$ cat src/rtl/mem_pkg.sv
// Shared encodings for the data-memory access unit: op codes, exception codes,
// FSM states and the store-merge helper.
package mem_pkg;

    typedef enum logic [2:0] {
        OP_LW  = 3'b000,
        OP_LH  = 3'b001,
        OP_LHU = 3'b010,
        OP_LB  = 3'b011,
        OP_LBU = 3'b100,
        OP_SW  = 3'b101,
        OP_SH  = 3'b110,
        OP_SB  = 3'b111
    } mem_op_e;

    typedef enum logic [1:0] {
        EXC_NONE  = 2'b00,
        EXC_LOAD  = 2'b01,
        EXC_STORE = 2'b10
    } mem_exc_e;

    typedef enum logic [1:0] {
        IDLE   = 2'd0,
        ACCESS = 2'd1,
        MERGE  = 2'd2
    } mau_state_e;

    function automatic logic is_store(input mem_op_e op);
        return (op == OP_SW) || (op == OP_SH) || (op == OP_SB);
    endfunction

    function automatic logic addr_misaligned(input mem_op_e op, input logic [1:0] a);
        logic bad;
        bad = 1'b0;
        case (op)
            OP_LW, OP_SW:         bad = (a != 2'b00);
            OP_LH, OP_LHU, OP_SH: bad = a[0];
            default:              bad = 1'b0;
        endcase
        return bad;
    endfunction

    // Replace only the addressed byte/half of a word read back from memory.
    function automatic logic [31:0] merge_lane(input mem_op_e op, input logic [1:0] a,
                                               input logic [31:0] word, input logic [31:0] wdata);
        logic [31:0] r;
        r = word;
        if (op == OP_SB)
            r[{a, 3'b000} +: 8] = wdata[7:0];
        else if (op == OP_SH)
            r[{a[1], 4'b0000} +: 16] = wdata[15:0];
        return r;
    endfunction

endpackage

$ cat src/rtl/load_ext.sv
// Selects the addressed byte/half of a memory word and sign/zero extends it.
module load_ext
    import mem_pkg::*;
(
    input  logic [2:0]  op,
    input  logic [1:0]  addr,
    input  logic [31:0] word,
    output logic [31:0] data
);

    logic [7:0]  byte_sel;
    logic [15:0] half_sel;

    always_comb begin
        byte_sel = word[{addr, 3'b000} +: 8];
        half_sel = word[{addr[1], 4'b0000} +: 16];
        data     = word;
        case (mem_op_e'(op))
            OP_LH:   data = {{16{half_sel[15]}}, half_sel};
            OP_LHU:  data = {16'h0000, half_sel};
            OP_LB:   data = {{24{byte_sel[7]}}, byte_sel};
            OP_LBU:  data = {24'h000000, byte_sel};
            default: data = word;
        endcase
    end

endmodule

$ cat src/rtl/mem_access_unit.sv
// MEM-stage load/store unit: word-wide data memory port, read-modify-write for
// sub-word stores, one registered response per accepted request.
module mem_access_unit
    import mem_pkg::*;
#(
    parameter int unsigned DM_BYTES = 4096
) (
    input  logic        clk,
    input  logic        reset,
    input  logic        req_valid,
    output logic        req_ready,
    input  logic [2:0]  req_op,
    input  logic [31:0] req_addr,
    input  logic [31:0] req_wdata,
    input  logic [31:0] req_pc,
    input  logic [4:0]  req_rd,
    output logic        dm_we,
    output logic [31:0] dm_addr,
    output logic [31:0] dm_wdata,
    output logic [31:0] dm_pc,
    input  logic [31:0] dm_rdata,
    output logic        rsp_valid,
    output logic [31:0] rsp_data,
    output logic [4:0]  rsp_rd,
    output logic [31:0] rsp_pc,
    output logic [1:0]  rsp_exc
);

    localparam logic [32:0] DM_LIMIT = 33'(DM_BYTES);

    mau_state_e  state_q, state_d;
    mem_op_e     op_q;
    logic [31:0] addr_q, wdata_q, pc_q, word_q;
    logic [4:0]  rd_q;
    logic [31:0] ext_data;
    mem_op_e     req_op_e;
    logic        req_err;

    assign req_op_e = mem_op_e'(req_op);
    assign req_err  = addr_misaligned(req_op_e, req_addr[1:0]) || ({1'b0, req_addr} >= DM_LIMIT);

    load_ext u_load_ext (
        .op   (op_q),
        .addr (addr_q[1:0]),
        .word (dm_rdata),
        .data (ext_data)
    );

    always_ff @(posedge clk) begin
        if (reset) state_q <= IDLE;
        else       state_q <= state_d;
    end

    // dm_we is gated by reset so an aborted merge never reaches memory.
    always_comb begin
        state_d   = state_q;
        req_ready = 1'b0;
        dm_we     = 1'b0;
        dm_addr   = '0;
        dm_wdata  = '0;
        dm_pc     = '0;
        case (state_q)
            IDLE: begin
                req_ready = 1'b1;
                if (req_valid && !req_err) state_d = ACCESS;
            end
            ACCESS: begin
                dm_addr = {addr_q[31:2], 2'b00};
                dm_pc   = pc_q;
                if (op_q == OP_SW) begin
                    dm_we    = !reset;
                    dm_wdata = wdata_q;
                end
                state_d = (op_q == OP_SH || op_q == OP_SB) ? MERGE : IDLE;
            end
            MERGE: begin
                dm_addr  = {addr_q[31:2], 2'b00};
                dm_pc    = pc_q;
                dm_we    = !reset;
                dm_wdata = merge_lane(op_q, addr_q[1:0], word_q, wdata_q);
                state_d  = IDLE;
            end
            default: state_d = IDLE;
        endcase
    end

    always_ff @(posedge clk) begin
        if (reset) begin
            op_q      <= OP_LW;
            addr_q    <= '0;
            wdata_q   <= '0;
            pc_q      <= '0;
            rd_q      <= '0;
            word_q    <= '0;
            rsp_valid <= 1'b0;
            rsp_data  <= '0;
            rsp_rd    <= '0;
            rsp_pc    <= '0;
            rsp_exc   <= EXC_NONE;
        end else begin
            rsp_valid <= 1'b0;
            case (state_q)
                IDLE: begin
                    if (req_valid) begin
                        op_q    <= req_op_e;
                        addr_q  <= req_addr;
                        wdata_q <= req_wdata;
                        pc_q    <= req_pc;
                        rd_q    <= req_rd;
                        if (req_err) begin
                            rsp_valid <= 1'b1;
                            rsp_data  <= '0;
                            rsp_rd    <= '0;
                            rsp_pc    <= req_pc;
                            rsp_exc   <= is_store(req_op_e) ? EXC_STORE : EXC_LOAD;
                        end
                    end
                end
                ACCESS: begin
                    if (!is_store(op_q)) begin
                        rsp_valid <= 1'b1;
                        rsp_data  <= ext_data;
                        rsp_rd    <= rd_q;
                        rsp_pc    <= pc_q;
                        rsp_exc   <= EXC_NONE;
                    end else if (op_q == OP_SW) begin
                        rsp_valid <= 1'b1;
                        rsp_data  <= '0;
                        rsp_rd    <= '0;
                        rsp_pc    <= pc_q;
                        rsp_exc   <= EXC_NONE;
                    end else begin
                        word_q <= dm_rdata;
                    end
                end
                MERGE: begin
                    rsp_valid <= 1'b1;
                    rsp_data  <= '0;
                    rsp_rd    <= '0;
                    rsp_pc    <= pc_q;
                    rsp_exc   <= EXC_NONE;
                end
                default: ;
            endcase
        end
    end

endmodule

$ cat config.mk
export PLATFORM = ihp-sg13g2
export DESIGN_NAME = mem_access_unit
export DESIGN_NICKNAME = d
export VERILOG_FILES = /design/src/rtl/mem_pkg.sv /design/src/rtl/load_ext.sv /design/src/rtl/mem_access_unit.sv
export SDC_FILE = /design/constraint.sdc
export NUM_CORES = 1
export LEC_CHECK = 0
export BUFFER_PORTS_ARGS = -buffer_cell sg13g2_buf_2
export CAP_MARGIN = 15
export CORE_AREA = 18 18 208 287
export CTS_CLUSTER_SIZE = 6
export DETAILED_ROUTE_END_ITERATION = 8
export DIE_AREA = 0 0 226 305
export PLACE_DENSITY = 0.62
export SLEW_MARGIN = 20
export SYNTH_ARGS = -nofsm -noshare
export SYNTH_HDL_FRONTEND = slang
export SYNTH_SLANG_ARGS = --single-unit
$ cat constraint.sdc
create_clock -name clk -period 1.5 [get_ports clk]
set_input_delay 0.225 -clock clk [delete_from_list [all_inputs] [get_ports clk]]
set_output_delay 0.225 -clock clk [all_outputs]
set_load 0.01 [all_outputs]
$ cat ihp-sg13g2_excerpts/config.mk
# Excerpt of ihp-sg13g2/config.mk
# A value set with ?= is a default, which the design's own settings replace.
export DONT_USE_CELLS += \
sg13g2_lgcp_1 \
sg13g2_sighold \
sg13g2_slgcp_1 \
sg13g2_dfrbp_2
export IO_PLACER_V ?= Metal2
export IO_PLACER_H ?= Metal3
export CORE_MARGIN ?= 17.5
export PLACE_DENSITY ?= 0.65
export MIN_ROUTING_LAYER    ?= Metal2
export MAX_ROUTING_LAYER    ?= Metal5
$ cat ihp-sg13g2_excerpts/tech.lef
# Excerpt of ihp-sg13g2/lef/sg13g2_tech.lef
LAYER Metal1
  TYPE ROUTING ;
  DIRECTION HORIZONTAL ;
  PITCH 0.42 ;
  WIDTH 0.16 ;
END Metal1
LAYER Metal2
  TYPE ROUTING ;
  DIRECTION VERTICAL ;
  PITCH 0.48 ;
  WIDTH 0.20 ;
END Metal2
LAYER Metal3
  TYPE ROUTING ;
  DIRECTION HORIZONTAL ;
  PITCH 0.42 ;
  WIDTH 0.20 ;
END Metal3
LAYER Metal4
  TYPE ROUTING ;
  DIRECTION VERTICAL ;
  PITCH 0.48 ;
  WIDTH 0.20 ;
END Metal4
LAYER Metal5
  TYPE ROUTING ;
  DIRECTION HORIZONTAL ;
  PITCH 0.42 ;
  WIDTH 0.20 ;
END Metal5
# Excerpt of ihp-sg13g2/lef/sg13g2_stdcell.lef
SITE CoreSite
  CLASS CORE ;
  SIZE 0.48 BY 3.78 ;
END CoreSite
$ cat ihp-sg13g2_excerpts/setRC.tcl
# Excerpt of ihp-sg13g2/setRC.tcl
# kohm/um and pF/um, for estimates until the routed wires are extracted.
set_layer_rc -layer Metal2 -resistance 2.53519E-03 -capacitance 1.69121E-04
set_layer_rc -layer Metal3 -resistance 1.54329E-03 -capacitance 1.82832E-04
set_layer_rc -layer Metal4 -resistance 6.31424E-04 -capacitance 1.66454E-04
set_layer_rc -layer Metal5 -resistance 6.84051E-04 -capacitance 8.57431E-05
set_wire_rc -signal -resistance 2.07259E-03 -capacitance 1.73072E-04
set_wire_rc -clock -resistance 2.48603E-03 -capacitance 1.44812E-04
$ cat ihp-sg13g2_excerpts/cells.lib
/* Parts of the Liberty data used for synthesis and timing (excerpt, values as in the source). It
   holds, for a selection of cell families, the type with the most instances after synthesis of run
   1. Some cells of the worst setup path after synthesis of run 1 are included. Some of that path's
   arcs have their delay table, with only the index points near the path's slews and loads. Of an
   arc's conditions, only those that set its delay on the path are kept. Everything else is left
   out. */
/* ihp-sg13g2/lib/sg13g2_stdcell_typ_1p20V_25C.lib */
library (sg13g2_stdcell_typ_1p20V_25C) {
  delay_model : table_lookup;
  capacitive_load_unit (1,pf);
  leakage_power_unit : "1pW";
  time_unit : "1ns";
  voltage_unit : "1V";
  nom_temperature : 25;
  nom_voltage : 1.2;
  operating_conditions (sg13g2_stdcell_typ_1p20V_25C) {
    process : 1;
    temperature : 25;
    voltage : 1.2;
  }
  lu_table_template (TIMING_DELAY_7x7ds1) {
    variable_1 : input_net_transition;
    variable_2 : total_output_net_capacitance;
  }
  cell (sg13g2_a21oi_1) {
    area : 9.072;
    cell_leakage_power : 114.477;
    pin (Y) {
      direction : "output";
      function : "!((A1*A2)+B1)";
    }
    pin (A1) {
      direction : "input";
      capacitance : 0.00301392;
    }
    pin (A2) {
      direction : "input";
      capacitance : 0.00304949;
    }
    pin (B1) {
      direction : "input";
      capacitance : 0.00287829;
    }
  }
  cell (sg13g2_a22oi_1) {
    area : 10.8486;
    pin (Y) {
      direction : "output";
      function : "!((A1*A2)+(B1*B2))";
      timing () {
        related_pin : "B1";
        timing_sense : negative_unate;
        timing_type : combinational;
        when : "(A1 * !A2)";
        cell_rise (TIMING_DELAY_7x7ds1) {
          index_1 ("0.0186, 0.0966, 0.174");
          index_2 ("0.001, 0.0234");
          values ( \
            "0.0570122, 0.189285", \
            "0.0875936, 0.225227", \
            "0.108453, 0.259634" \
          );
        }
      }
    }
    pin (A1) {
      direction : "input";
      capacitance : 0.00310361;
    }
    pin (A2) {
      direction : "input";
      capacitance : 0.00309569;
    }
    pin (B1) {
      direction : "input";
      capacitance : 0.00303787;
    }
    pin (B2) {
      direction : "input";
      capacitance : 0.00301539;
    }
  }
  cell (sg13g2_and2_1) {
    area : 9.072;
    cell_leakage_power : 137.61;
    pin (X) {
      direction : "output";
      function : "(A*B)";
    }
    pin (A) {
      direction : "input";
      capacitance : 0.00254256;
    }
    pin (B) {
      direction : "input";
      capacitance : 0.00253612;
    }
  }
  cell (sg13g2_and3_1) {
    area : 12.7008;
    pin (X) {
      direction : "output";
      function : "(A*B*C)";
      timing () {
        related_pin : "C";
        timing_sense : positive_unate;
        timing_type : combinational;
        cell_rise (TIMING_DELAY_7x7ds1) {
          index_1 ("0.0186, 0.0966");
          index_2 ("0.001, 0.0234");
          values ( \
            "0.102966, 0.178324", \
            "0.132, 0.208011" \
          );
        }
      }
    }
    pin (A) {
      direction : "input";
      capacitance : 0.00253572;
    }
    pin (B) {
      direction : "input";
      capacitance : 0.00251441;
    }
    pin (C) {
      direction : "input";
      capacitance : 0.00252248;
    }
  }
  cell (sg13g2_buf_4) {
    area : 14.5152;
    pin (X) {
      direction : "output";
      function : "A";
      timing () {
        related_pin : "A";
        timing_sense : positive_unate;
        timing_type : combinational;
        cell_rise (TIMING_DELAY_7x7ds1) {
          index_1 ("0.0186, 0.0966");
          index_2 ("0.001, 0.0936");
          values ( \
            "0.0708627, 0.146472", \
            "0.112562, 0.189354" \
          );
        }
      }
    }
    pin (A) {
      direction : "input";
      capacitance : 0.00370215;
    }
  }
  cell (sg13g2_dfrbpq_1) {
    area : 48.9888;
    cell_leakage_power : 510.516;
    pin (Q) {
      direction : "output";
      function : "IQ";
    }
    pin (CLK) {
      direction : "input";
      capacitance : 0.00276968;
    }
    pin (D) {
      direction : "input";
      capacitance : 0.00141962;
    }
    pin (RESET_B) {
      direction : "input";
      capacitance : 0.00508666;
    }
    ff (IQ,IQN) {
      clear : "RESET_B'";
      clocked_on : "CLK";
      next_state : "D";
    }
  }
  cell (sg13g2_inv_1) {
    area : 5.4432;
    pin (Y) {
      direction : "output";
      function : "!(A)";
      timing () {
        related_pin : "A";
        timing_sense : negative_unate;
        timing_type : combinational;
        cell_fall (TIMING_DELAY_7x7ds1) {
          index_1 ("0.0186, 0.0966, 0.174");
          index_2 ("0.001, 0.0234, 0.039");
          values ( \
            "0.0198838, 0.0721482, 0.106608", \
            "0.0396842, 0.11785, 0.155482", \
            "0.0504068, 0.151895, 0.196172" \
          );
        }
      }
    }
    pin (A) {
      direction : "input";
      capacitance : 0.00286745;
    }
  }
  cell (sg13g2_mux2_1) {
    area : 18.144;
    pin (X) {
      direction : "output";
      function : "(!S*A0)+(S*A1)";
      timing () {
        related_pin : "S";
        timing_sense : positive_unate;
        timing_type : combinational;
        when : "(!A0 * A1)";
        cell_fall (TIMING_DELAY_7x7ds1) {
          index_1 ("0.0186, 0.0966, 0.174");
          index_2 ("0.001, 0.0234");
          values ( \
            "0.108231, 0.174103", \
            "0.13872, 0.20482", \
            "0.160688, 0.228133" \
          );
        }
      }
    }
    pin (A0) {
      direction : "input";
      capacitance : 0.00278055;
    }
    pin (A1) {
      direction : "input";
      capacitance : 0.00288461;
    }
    pin (S) {
      direction : "input";
      capacitance : 0.00505031;
    }
  }
  cell (sg13g2_nand2_1) {
    area : 7.2576;
    cell_leakage_power : 81.2456;
    pin (Y) {
      direction : "output";
      function : "!(A*B)";
      timing () {
        related_pin : "A";
        timing_sense : negative_unate;
        timing_type : combinational;
        cell_fall (TIMING_DELAY_7x7ds1) {
          index_1 ("0.0186, 0.0966, 0.174");
          index_2 ("0.001, 0.0234");
          values ( \
            "0.0301493, 0.124142", \
            "0.0529312, 0.165599", \
            "0.0657727, 0.201198" \
          );
        }
      }
    }
    pin (A) {
      direction : "input";
      capacitance : 0.00288593;
    }
    pin (B) {
      direction : "input";
      capacitance : 0.00297812;
    }
  }
  cell (sg13g2_o21ai_1) {
    area : 9.072;
    cell_leakage_power : 126.64;
    pin (Y) {
      direction : "output";
      function : "!((A1+A2)*B1)";
    }
    pin (A1) {
      direction : "input";
      capacitance : 0.00337155;
    }
    pin (A2) {
      direction : "input";
      capacitance : 0.0033406;
    }
    pin (B1) {
      direction : "input";
      capacitance : 0.00320963;
    }
  }
}
== Yosys cells after proc, flatten, opt, wreduce, memory -nomap -nowiden ==
Index checks and enable logic that the tools add are counted.

* Equality and inequality tests: 18
* Multiplexer cells: 42
* Add/subtract/negate cells: 2
* $lt $le $gt $ge: 1
* Reductions and logical operators: 19
* Bitwise operators: 1
* Shifts and indexed selects: 6

{| class="wikitable"
|+ Operator list
! cell !! number
|-
| $mux W32 || 13
|-
| $pmux W32 S3 || 2
|-
| $pmux W32 S4 || 1
|-
| $bwmux W32 || 2
|-
| $pmux W32 S2 || 1
|-
| $ge A32 B13 Y1 const B || 1
|-
| $shift A16 B7 Y32 const A || 1
|-
| $shift A8 B7 Y32 const A || 1
|-
| $shiftx A16 B7 Y32 || 1
|-
| $shiftx A32 B6 Y16 || 1
|-
| $shiftx A32 B6 Y8 || 1
|-
| $shiftx A8 B7 Y32 || 1
|-
| $eq A3 B3 Y1 const B || 7
|-
| $mux W5 || 4
|-
| $pmux W5 S3 || 1
|-
| $mux W2 || 7
|-
| $neg A5 Y7 || 2
|-
| $eq A3 B2 Y1 const B || 3
|-
| $eq A3 B1 Y1 const B || 2
|-
| $logic_or A1 B1 Y1 || 6
|-
| $mux W1 || 6
|-
| $ne A2 B2 Y1 const B || 3
|-
| $pmux W2 S3 || 1
|-
| $pmux W1 S2 || 2
|-
| other kinds (17) || 19
|}

* Logic and storage cells: 101
* Input bits: 139
* Output and inout port bits: 170
* Bits in registers: 210

== Depth between registers and ports, before layout ==
Gate-level depths: netlist of run 1.

* Word-level depth: 8
* Gate-level depth with buffers: 9
* Gate-level depth less buffers: 6

== Cells and area by module ==
A second synthesis of run 1 with hierarchy kept.

* Cell total of the unflattened synthesis: 1362
* Area total of the unflattened synthesis: 20972.7 sq um

{| class="wikitable"
|+ By module, submodules not included
! module !! sequential area each (sq um) !! times used !! cells each !! area an instance (sq um)
|-
| mem_access_unit || 10287.6 || 1 || 1233 || 19584.7
|-
| load_ext || 0.0 || 1 || 129 || 1388.0
|}

== Worst setup path before layout of run 1 ==
No wires, ideal clock.

* Kind: reg2out
* Start point: reg op_q[1]
* End point: out dm_wdata[16]
* Path buffers: 3
* Required time: 1.275 ns
* Arrival: 0.968 ns
* Cell stages (with the launch flop): 9
* Setup slack: 0.307 ns
* Path through: dfrbpq_1 -> buf_16 -> and3_1 -> buf_4 -> nand2_1 -> buf_2 -> mux2_1 -> a22oi_1 -> inv_1

* Longest elaborated chain between the ends: 4
* Elaborated cells between the ends (all ways): 7
* Classes of those cells: eq/ne: 3; mux: 4

{| class="wikitable"
|+ Ends and longest elaborated chain
! item !! RTL line !! RTL
|-
| from (decl) || mem_access_unit.sv:32 || <nowiki>mem_op_e op_q;</nowiki>
|-
| from (signal assigned) || mem_access_unit.sv:105 || <nowiki>op_q <= req_op_e;</nowiki>
|-
| $eq A3 B3 Y1 || mem_pkg.sv:50 || <nowiki>else if (op == OP_SH)</nowiki>
|-
| $mux W32 || mem_pkg.sv:50 ||
|-
| $mux W32 || mem_pkg.sv:48 || <nowiki>if (op == OP_SB)</nowiki>
|-
| $pmux W32 S2 (*) || mem_access_unit.sv:62 || <nowiki>case (state_q)</nowiki>
|-
| to (decl) || mem_access_unit.sv:19 || <nowiki>output logic [31:0] dm_wdata,</nowiki>
|}

Every way passes the cells marked *; elsewhere a longest branch is shown, timed or not.

== Final worst setup path of run 1 ==
* Start point: reg op_q[1]
* End point: out dm_wdata[12]

The elaborated chain is that of the path after synthesis.

== Use of the excerpt's cells after synthesis of run 1 ==
{| class="wikitable"
|+ Cells by type
! library cell !! number !! area of all instances (sq um)
|-
| nand2_1 || 307 || 2228.1
|-
| a21oi_1 || 246 || 2231.7
|-
| dfrbpq_1 || 210 || 10287.6
|-
| o21ai_1 || 94 || 852.8
|-
| and2_1 || 71 || 644.1
|-
| a22oi_1 || 26 || 282.1
|-
| mux2_1 || 25 || 453.6
|-
| inv_1 || 20 || 108.9
|-
| buf_4 || 7 || 101.6
|-
| and3_1 || 2 || 25.4
|-
| types not in the excerpt (26) || 242 || 2718.0
|-
| total || 1250 || 19933.8
|}

== Cell delays on the worst setup path before layout of run 1 ==
No wires, ideal clock.

* Kind: reg2out
* Clock arrival at the launching flip-flop: 0.0000 ns

{| class="wikitable"
|+ Arc by arc
! library cell !! arc !! edge in and out !! slew at the input (ns) !! load capacitance (pF) !! arc delay (ns)
|-
| dfrbpq_1 || CLK -> Q || rise -> rise || 0.0000 || 0.0233 || 0.2121
|-
| buf_16 || A -> X || rise -> rise || 0.1027 || 0.0316 || 0.1017
|-
| and3_1 || C -> X || rise -> rise || 0.0257 || 0.0039 || 0.1152
|-
| buf_4 || A -> X || rise -> rise || 0.0361 || 0.0291 || 0.1032
|-
| nand2_1 || A -> Y || rise -> fall || 0.0464 || 0.0026 || 0.0454
|-
| buf_2 || A -> X || fall -> fall || 0.0328 || 0.0400 || 0.1203
|-
| mux2_1 || S -> X || fall -> fall || 0.0723 || 0.0029 || 0.1348
|-
| a22oi_1 || B1 -> Y || fall -> rise || 0.0355 || 0.0029 || 0.0751
|-
| inv_1 || A -> Y || rise -> fall || 0.0695 || 0.0100 || 0.0606
|}

* Arrival: 0.9684 ns
* Required time: 1.2750 ns
* Setup slack: 0.3066 ns

==> results of run 1 <==
[how the worst min path moves through the flow]
stage / from / end / slack, ns / depth (start not counted)
after floorplan: addr_q[10] / addr_q[10] / 0.28 / 2
after global placement: pc_q[13] / pc_q[13] / 0.28 / 2
after detailed placement: pc_q[14] / pc_q[14] / 0.29 / 2
after CTS: req_wdata[16] / wdata_q[16] / 0.05 / 3
after global routing: req_wdata[20] / wdata_q[20] / 0.05 / 3
final: req_wdata[16] / wdata_q[16] / 0.09 / 3
[metal layers]
metal / routed length, µm / up-vias / part of all wire / global-route usage
Metal5: 14 / - / 0.00025 / 0
Metal1: - / 5568 / - / -
Metal2: 28730 / 4904 / 0.52 / 0.2563
Metal3: 23790 / 274 / 0.43 / 0.1605
Metal4: 2378 / 6 / 0.043 / 0.004539
[worst register-to-register path, stage by stage (launching register included)]
cell and delay (ns):
dfrbpq_2 0.21, buf_1 0.16, mux2_2 0.22, mux2_1 0.13, nand3_1 0.06, and2_1 0.14
buf_2 0.13, buf_1 0.14, a21oi_1 0.09, a21o_1 0.11
[cell families (layout without fill, tap and decap cells)]
| family | after synthesis | after routing |
|---|---|---|
| AND/OR/NAND/NOR | 456 | 456 |
| multiplexers | 26 | 26 |
| AO/OA/AOI/OAI | 421 | 421 |
| other | 2 | 212 |
| XOR/XNOR | 2 | 2 |
| buffers and inverters | 133 | 616 |
| flip-flops | 210 | 210 |
[area by class of cell]
class | instances | share of cell area
multi-input combinational | 905 | 0.2999
clock buffer | 49 | 0.07241
timing repair buffer | 547 | 0.2008
tie | 212 | 0.05497
inverter | 20 | 0.003954
sequential | 210 | 0.3680
[power groups by stage]
stage	Combinational, mW	Sequential [mW]	Clock, mW
2_1_floorplan	0.487	7.94	0
5_1_grt	0.985	7.92	6.52
6_report	0.887	7.91	6.22
3_3_place_gp	0.817	7.96	0
3_5_place_dp	0.827	7.97	0
4_1_cts	0.850	7.91	6.30
[repair_timing]
item	4_1_cts	5_1_grt
setup buffers	30	31
gates resized for setup	78	80
hold buffers	0	0
setup endpoints to repair	89	180
pin swaps	33	18
cloned	0	0
[per-stage QoR]
| stage | instance area [µm²] | setup slack [ns] |
|---|---|---|
| 5_1_grt | 27990 | -0.2892 |
| 2_1_floorplan | 21460 | 0.3066 |
| 3_5_place_dp | 24580 | 0.04424 |
| 6_report | 27990 | -0.1732 |
| 4_1_cts | 27190 | -0.08295 |
| 3_3_place_gp | 24560 | 0.07251 |
[sequential cells by signal, summed over array words and instances (netlist names)]
register   cells
addr_q        32
pc_q          32
rsp_data      32
rsp_pc        32
wdata_q       32
word_q        32
rd_q           5
rsp_rd         5
op_q           3
rsp_exc        2
state_q        2
rsp_valid      1
[placed cells by master, fill, tap and decap left out, drive strengths merged, types with 5 or more instances in the layout]
cell type | Yosys | routed
nor3 | 8 | 8
nand2b | 5 | 5
nor2b | 7 | 7
a22oi | 26 | 26
nand3 | 14 | 14
mux2 | 26 | 26
tiehi | 1 | 210
buf | 113 | 596
a21oi | 247 | 247
nand2 | 308 | 308
nor4 | 5 | 5
inv | 20 | 20
nor2 | 21 | 21
a21o | 53 | 53
o21ai | 94 | 94
and2 | 71 | 71
nand3b | 9 | 9
dfrbpq | 210 | 210
==> flow_metrics.tcl, run 1 <==
set metrics [dict create \
    outcome "finished, violations left" \
    violations "negative setup slack" \
    min_period_ns 1.673 \
    power.leakage_nw 1569 \
    die-width_um 226 \
    sw_frac_of_total 0.1686 \
    powerDensity_nw_per_um2 536.6 \
    max_slew_margin 0.8881 \
    clockPowerShare 0.414 \
    grt_pass1_wl_um 80450 \
    core_area_um2 50170 \
    path_cells "nand2_2, nor2_2, nand2b_2, buf_8, o21ai_1, buf_1, nor3_2, a21o_1, buf_2" \
    critPathMaxStageDelay_ns 0.20 \
    synthCells 1250 \
    yosys_warnings 1 \
    die_y_um 305 \
    finClkSkew_ns 0.008114 \
    timing.rr.start "addr_q[1]" \
    critPathTopFamily "simple AND/OR/NAND/NOR gates" \
    diodes 0 \
    yosysMostFrequentCell "nand2_1" \
    start_util 0.3974 \
    antenna_found_initial 0 \
    grt_util_all_layers 0.1028 \
    crit_path_top_delay_cell "dfrbpq_2" \
    multi_input_area_um2 8393 \
    synth_common_cells "nand2_1, a21oi_1, dfrbpq_1, o21ai_1, and2_1" \
    cts_sinks 210 \
    yosys.area_share.xor_xnor 0.001456 \
    rows 70 \
    setup.worst_path.start_class "flop" \
    drive_above_1_share 0.2609 \
    synth_top_area_cell "dfrbpq_1" \
    cts.htree.levels 3 \
    max_freq_mhz 597.7 \
    postRouteAntennaNets 0 \
    hp-class "primary input to flop" \
    slew_violations 0 \
    tightestPinTransition_ns 0.2807 \
    clockBufferDepth 3 \
    fin_util 0.5579 \
    synthSimpleGateAreaFrac 0.1838 \
    grt_max_degree 9 \
    worst-setup-path-type "flop to output port" \
    ys_types 36 \
    clock_latency_ns 0.30 \
    reg2reg_slack_ns -0.02 \
    finalWirelength_um 54910 \
    finalPower_mw 15.02 \
    path_clk_slew_ns 0.02 \
    finalSetupViolCount 37 \
    placed_cells 1837 \
    path_buf_inv 3 \
    synthMuxAreaShare 0.02376 \
    drtIter0Drc 586 \
    fin_ws_ns -0.1732 \
    synth_top_area_share 0.5161 \
    cts_made_buffers 44 \
    p_switching_mw 2.533 \
    seq_area_frac_synth 0.5161 \
    combPwrFrac 0.059 \
    dp_hpwl_um 44310 \
    totalNegativeSetupSlack_ns -2.010 \
    synth.area.top_cells "dfrbpq_1, a21oi_1, nand2_1, o21ai_1, a21o_1" \
    timing.final.crit_share 1.115 \
    cts_tree "built" \
    cp-end-kind "output port" \
    drv_cap 0 \
    tap_cells 0 \
    hold-worst-slack_ns 0.09082 \
    ys_seq_elements 210 \
    drc_errors 0 \
    synth.avg_cell_area_um2 15.95 \
    ys.flop_type "dfrbpq_1" \
    hold_violations 0 \
    vdd_drop_max_mv 18.17 \
    ioPinCount 309 \
    worst-path-max-fanout 8 \
    register_area_um2 10300 \
    r2r_end "rsp_data[17]" \
    fillers 2861 \
    routedWlPerCell_um 28.26 \
    path_depth 9 \
    synth_compound_area_frac 0.2041 \
    syn_to_final_growth_pct 40.40 \
    port_buffers 306 \
    crit_path_start "op_q[1]" \
    fanout_violations 0 \
    vias 10750 \
    grt_pass1_vias 10980 \
    power.share.sequential 0.527 \
    critPathCapture "dm_wdata[12]" \
    clockRootBuffer "buf_8" \
    avgViaCountPerCell 5.534 \
    rsz0062_at_grt "true" \
    crit_required_ns 1.27 \
    cp.arrival_ns 1.45 \
    dieArea_um2 68930 \
    final_net_count 2079 \
    grt_overflow 0 \
    drtPass1Iterations 5 \
    p_int_mw 12.48 \
    reg2regPathDepth 9 \
    synth_comb_area_leader "compound AO/OA/AOI/OAI gates" \
    final_cells 1943 \
    gp_congestion 0.5941 \
    synth_area_um2 19930 \
]
Note: power is estimated with default switching activity, not from simulation.
==> inputs of run 2 (changes only) <==
--- a/config.mk
+++ b/config.mk
@@ -12,6 +12,7 @@
 export DETAILED_ROUTE_END_ITERATION = 8
 export DIE_AREA = 0 0 226 305
 export PLACE_DENSITY = 0.62
+export SKIP_LAST_GASP = 1
 export SLEW_MARGIN = 20
 export SYNTH_ARGS = -nofsm -noshare
 export SYNTH_HDL_FRONTEND = slang
==> flow_metrics.tcl, run 2 (same netlist as run 1, synthesis figures left out) <==
set metrics [dict create \
    worst-setup-path-type "flop to output port" \
    max_slew_margin 0.8869 \
    hold_violations 0 \
    totalNegativeSetupSlack_ns -1.880 \
    whs_endpoint "wdata_q[12]" \
    dp_hpwl_um 44310 \
    drv_cap 0 \
    fin_ws_ns -0.1632 \
    clockBufferDepth 3 \
    layout_commonest_cell "buf_2" \
    routedWlPerCell_um 28.32 \
    pre_cts_ws_ns 0.04424 \
    powerDensity_nw_per_um2 537.2 \
    die_y_um 305 \
    timing.rr.start "addr_q[1]" \
    clock_latency_ns 0.31 \
    min_path_cells 3 \
    clockRootBuffer "buf_8" \
    grt_util_all_layers 0.1028 \
    grt_pass1_vias 10980 \
    diodes 0 \
    finalWirelength_um 55030 \
    drc_errors 0 \
    power.leakage_nw 1569 \
    reg2reg_slack_ns -0.04 \
    vias 10700 \
    place_area_um2 24580 \
    cts_made_buffers 44 \
    final_net_count 2079 \
    die-width_um 226 \
    ioPinCount 309 \
    cp.arrival_ns 1.44 \
    finalPower_mw 15.02 \
    finClkSkew_ns 0.009917 \
    antenna_found_initial 0 \
    drtIter0Drc 604 \
    port_buffers 306 \
    vdd_drop_max_mv 18.17 \
    postRouteAntennaNets 0 \
    hold-worst-slack_ns 0.08874 \
    cts_hold_buf 0 \
    syn_to_final_growth_pct 40.25 \
    cts_tree "built" \
    reg2regPathDepth 9 \
    crit_path_start "op_q[1]" \
    start_util 0.3974 \
    violations "negative setup slack" \
    core_area_um2 50170 \
    min_from "req_wdata[12]" \
    tap_cells 0 \
    setup.worst_path.start_class "flop" \
    rsz0062_at_grt "true" \
    cp-end-kind "output port" \
    gp_congestion 0.5941 \
    fanout_violations 0 \
    drtPass1Iterations 4 \
    rows 70 \
    timing.final.crit_share 1.109 \
    hp-class "primary input to flop" \
    dieArea_um2 68930 \
    grt_max_degree 9 \
    cts.htree.levels 3 \
    mostFrequentLayoutCells "buf_2, nand2_1, a21oi_1" \
    final_area_um2 27960 \
    finalSetupViolCount 38 \
    avgViaCountPerCell 5.505 \
    tightestPinTransition_ns 0.2836 \
    crit_required_ns 1.27 \
    outcome "finished, violations left" \
    path_clk_slew_ns 0.02 \
    max_freq_mhz 601.3 \
    worst-path-max-fanout 8 \
    cts_sinks 210 \
    r2r_end "rsp_data[17]" \
    drive_above_1_share 0.2604 \
    min_period_ns 1.663 \
    grt_overflow 0 \
    slew_violations 0 \
    grt_pass1_wl_um 80510 \
]
## run 2: worst max-delay path: stages (launching register included)
cell,delay [ns]
dfrbpq_2,0.20
nand2_2,0.08
nor2_2,0.11
nand2b_2,0.08
buf_8,0.10
o21ai_1,0.20
buf_1,0.14
nor3_2,0.04
a21o_1,0.11
buf_2,0.08
## run 2: worst max path at each step
| stage | slack (ns) | to | cells past startpoint |
|---|---|---|---|
| floorplan | 0.31 | dm_wdata[16] | 8 |
| global placement | 0.07 | rsp_pc[4] | 10 |
| detailed placement | 0.04 | rsp_pc[8] | 10 |
| CTS | -0.08 | dm_wdata[11] | 8 |
| global route | -0.29 | dm_wdata[12] | 9 |
| finish | -0.16 | dm_wdata[12] | 9 |
## run 2: report_power, final
part	internal, mW	switching [mW]
sequential	7.82	0.0868
clock	4.29	1.93
combinational	0.367	0.516
## run 2: final cells by class
| class | instances | area (µm²) |
|---|---|---|
| fillers | 2867 | 22210 |
| flip-flops and latches | 210 | 10300 |
| multi-input cells | 905 | 8392 |
| repair buffers | 547 | 5590 |
| clock buffers | 49 | 2027 |
| tie cells | 212 | 1539 |
| inverters | 20 | 110.7 |
## run 2: per-stage QoR
stage / instances / util
2_1_floorplan: 1460 / -
3_3_place_gp: 1835 / 0.4896
3_5_place_dp: 1837 / 0.4899
4_1_cts: 1916 / 0.5416
5_1_grt: 1943 / 0.5573
6_report: 1943 / 0.5573
## run 2: timing repair
item,CTS,global route
setup endpoints to repair,89,180
pin swaps,28,20
resized for setup,75,79
setup buffers,30,32
## run 2: metal layers
| layer | track usage | wire, µm | up-vias |
|---|---|---|---|
| Metal2 | 0.2563 | 28990 | 4885 |
| Metal4 | 0.004539 | 2220 | 2 |
| Metal1 | - | - | 5566 |
| Metal3 | 0.1606 | 23810 | 243 |
| Metal5 | 0 | 6 | - |
==> inputs of run 3 (changes only) <==
--- a/config.mk
+++ b/config.mk
@@ -12,6 +12,7 @@
 export DETAILED_ROUTE_END_ITERATION = 8
 export DIE_AREA = 0 0 226 305
 export PLACE_DENSITY = 0.62
+export RECOVER_POWER = 25
 export SKIP_LAST_GASP = 1
 export SLEW_MARGIN = 20
 export SYNTH_ARGS = -nofsm -noshare
==> constraint.sdc (replaced) <==
create_clock -name clk -period 2 [get_ports clk]
set_input_delay 0.3 -clock clk [delete_from_list [all_inputs] [get_ports clk]]
set_output_delay 0.3 -clock clk [all_outputs]
set_load 0.01 [all_outputs]
==> flow_metrics.tcl, run 3 (same netlist as run 1, synthesis figures left out) <==
set metrics [dict create \
    clockRootBuffer "buf_8" \
    grt_pass1_vias 10390 \
    grt_max_degree 9 \
    vdd_drop_max_mv 5.298 \
    cp.arrival_ns 1.57 \
    timing.rr.start "op_q[1]" \
    reg2regPathDepth 7 \
    timing.final.crit_share 0.9370 \
    syn_to_final_growth_pct 30.52 \
    drive_above_1_share 0.1682 \
    worst-path-max-fanout 8 \
    avgViaCountPerCell 5.577 \
    whs_endpoint "rd_q[4]" \
    path_buf_inv 3 \
    path_clk_slew_ns 0.02 \
    min_period_ns 1.874 \
    totalNegativeSetupSlack_ns 0 \
    critPathTopFamily "buffers and inverters" \
    tap_cells 0 \
    gp_congestion 0.5869 \
    tightestPinTransition_ns 0.4322 \
    start_util 0.3974 \
    clock_latency_ns 0.31 \
    setup.worst_path.start_class "flop" \
    critPathMaxStageDelay_ns 0.24 \
    min_path_cells 3 \
    power.leakage_nw 1635 \
    clockBufferDepth 3 \
    hp-class "primary input to flop" \
    cts_sinks 210 \
    vias 10310 \
    grt_util_all_layers 0.09811 \
    core_area_um2 50170 \
    ioPinCount 309 \
    hold_violations 0 \
    cts_tree "built" \
    r2r_end "rsp_data[29]" \
    fanout_violations 0 \
    drc_errors 0 \
    finClkSkew_ns 0.009881 \
    path_cells "nor2b_2, buf_2, buf_1, o21ai_1, o21ai_1, a21o_1, buf_2" \
    die-width_um 226 \
    fillers 2979 \
    crit_required_ns 1.70 \
    routedWlPerCell_um 28.33 \
    dieArea_um2 68930 \
    hold-worst-slack_ns 0.1613 \
    max_freq_mhz 533.6 \
    cp-end-kind "output port" \
    final_net_count 1985 \
    slew_violations 0 \
    rsz0062_at_grt "true" \
    cts_hold_buf 0 \
    diodes 0 \
    drtPass1Iterations 5 \
    pre_cts_ws_ns 0.2158 \
    mostFrequentLayoutCells "nand2_1, a21oi_1, buf_2" \
    port_buffers 306 \
    cts_made_buffers 44 \
    drv_cap 0 \
    grt_pass1_wl_um 76410 \
    cts.htree.levels 3 \
    powerDensity_nw_per_um2 429.4 \
    outcome "finished clean" \
    min_from "req_rd[4]" \
    layout_commonest_cell "nand2_1" \
    reg2reg_slack_ns 0.33 \
    fin_ws_ns 0.1261 \
    die_y_um 305 \
    dp_hpwl_um 43620 \
    drtIter0Drc 630 \
    antenna_found_initial 0 \
    worst-setup-path-type "flop to output port" \
    finalWirelength_um 52390 \
    grt_overflow 0 \
    crit_path_top_delay_cell "dfrbpq_1" \
    rows 70 \
    postRouteAntennaNets 0 \
    finalSetupViolCount 0 \
    max_slew_margin 0.8276 \
]
[run 3: layout make-up]
class                           count  area [µm²]  share of cell area
Inverter                           20       108.9            0.004184
Timing Repair Buffer              453        3805              0.1462
Tie cell                          212        1539             0.05914
Clock buffer                       49        2027             0.07789
Sequential cell                   210       10290              0.3954
Multi-Input combinational cell    905        8252              0.3172
[run 3: through the flow]
stage / std cells / cell area [µm²] / util / power (mW)
2_1_floorplan: 1460 / 21460 / - / 6.320
3_3_place_gp: 1797 / 24090 / 0.4801 / 6.552
3_5_place_dp: 1797 / 24090 / 0.4801 / 6.563
4_1_cts: 1846 / 26120 / 0.5206 / 11.22
5_1_grt: 1849 / 26020 / 0.5186 / 11.47
6_report: 1849 / 26020 / 0.5186 / 11.17
[run 3: worst max-delay path by stage]
stage               startpoint      endpoint  cells after the start
floorplan              op_q[1]  dm_wdata[16]                      8
global placement     req_op[1]    rsp_pc[16]                     10
detailed placement   req_op[1]    rsp_pc[25]                     10
CTS                  addr_q[1]  dm_wdata[16]                      6
global route        state_q[1]  dm_wdata[10]                      7
finish              state_q[1]  dm_wdata[10]                      7
[run 3: power breakdown]
part | switching [mW] | total [mW] | internal (mW)
combinational | 0.369 | 0.593 | 0.224
sequential | 0.0641 | 5.93 | 5.87
clock | 1.43 | 4.65 | 3.22
[run 3: worst reg2reg max path, delay by kind of cell, from the launching register on]
kind	cells	stage delay [ns]
simple gates	3	0.69
buf+inv	2	0.36
compound gates	2	0.31
flops	1	0.19
[run 3: metal layers]
metal,wire [µm],part of all wire,up-vias,GRT usage
Metal5,0,0,-,0
Metal4,2204,0.042,0,0.001765
Metal3,22800,0.44,279,0.1509
Metal2,27380,0.52,4655,0.2503
Metal1,-,-,5378,-
[run 3: what timing repair did]
action | in CTS | in global routing
setup buffers | 0 | 3
gates resized for setup | 1 | 5
setup endpoints to repair | 7 | 35
pin swaps | 0 | 0
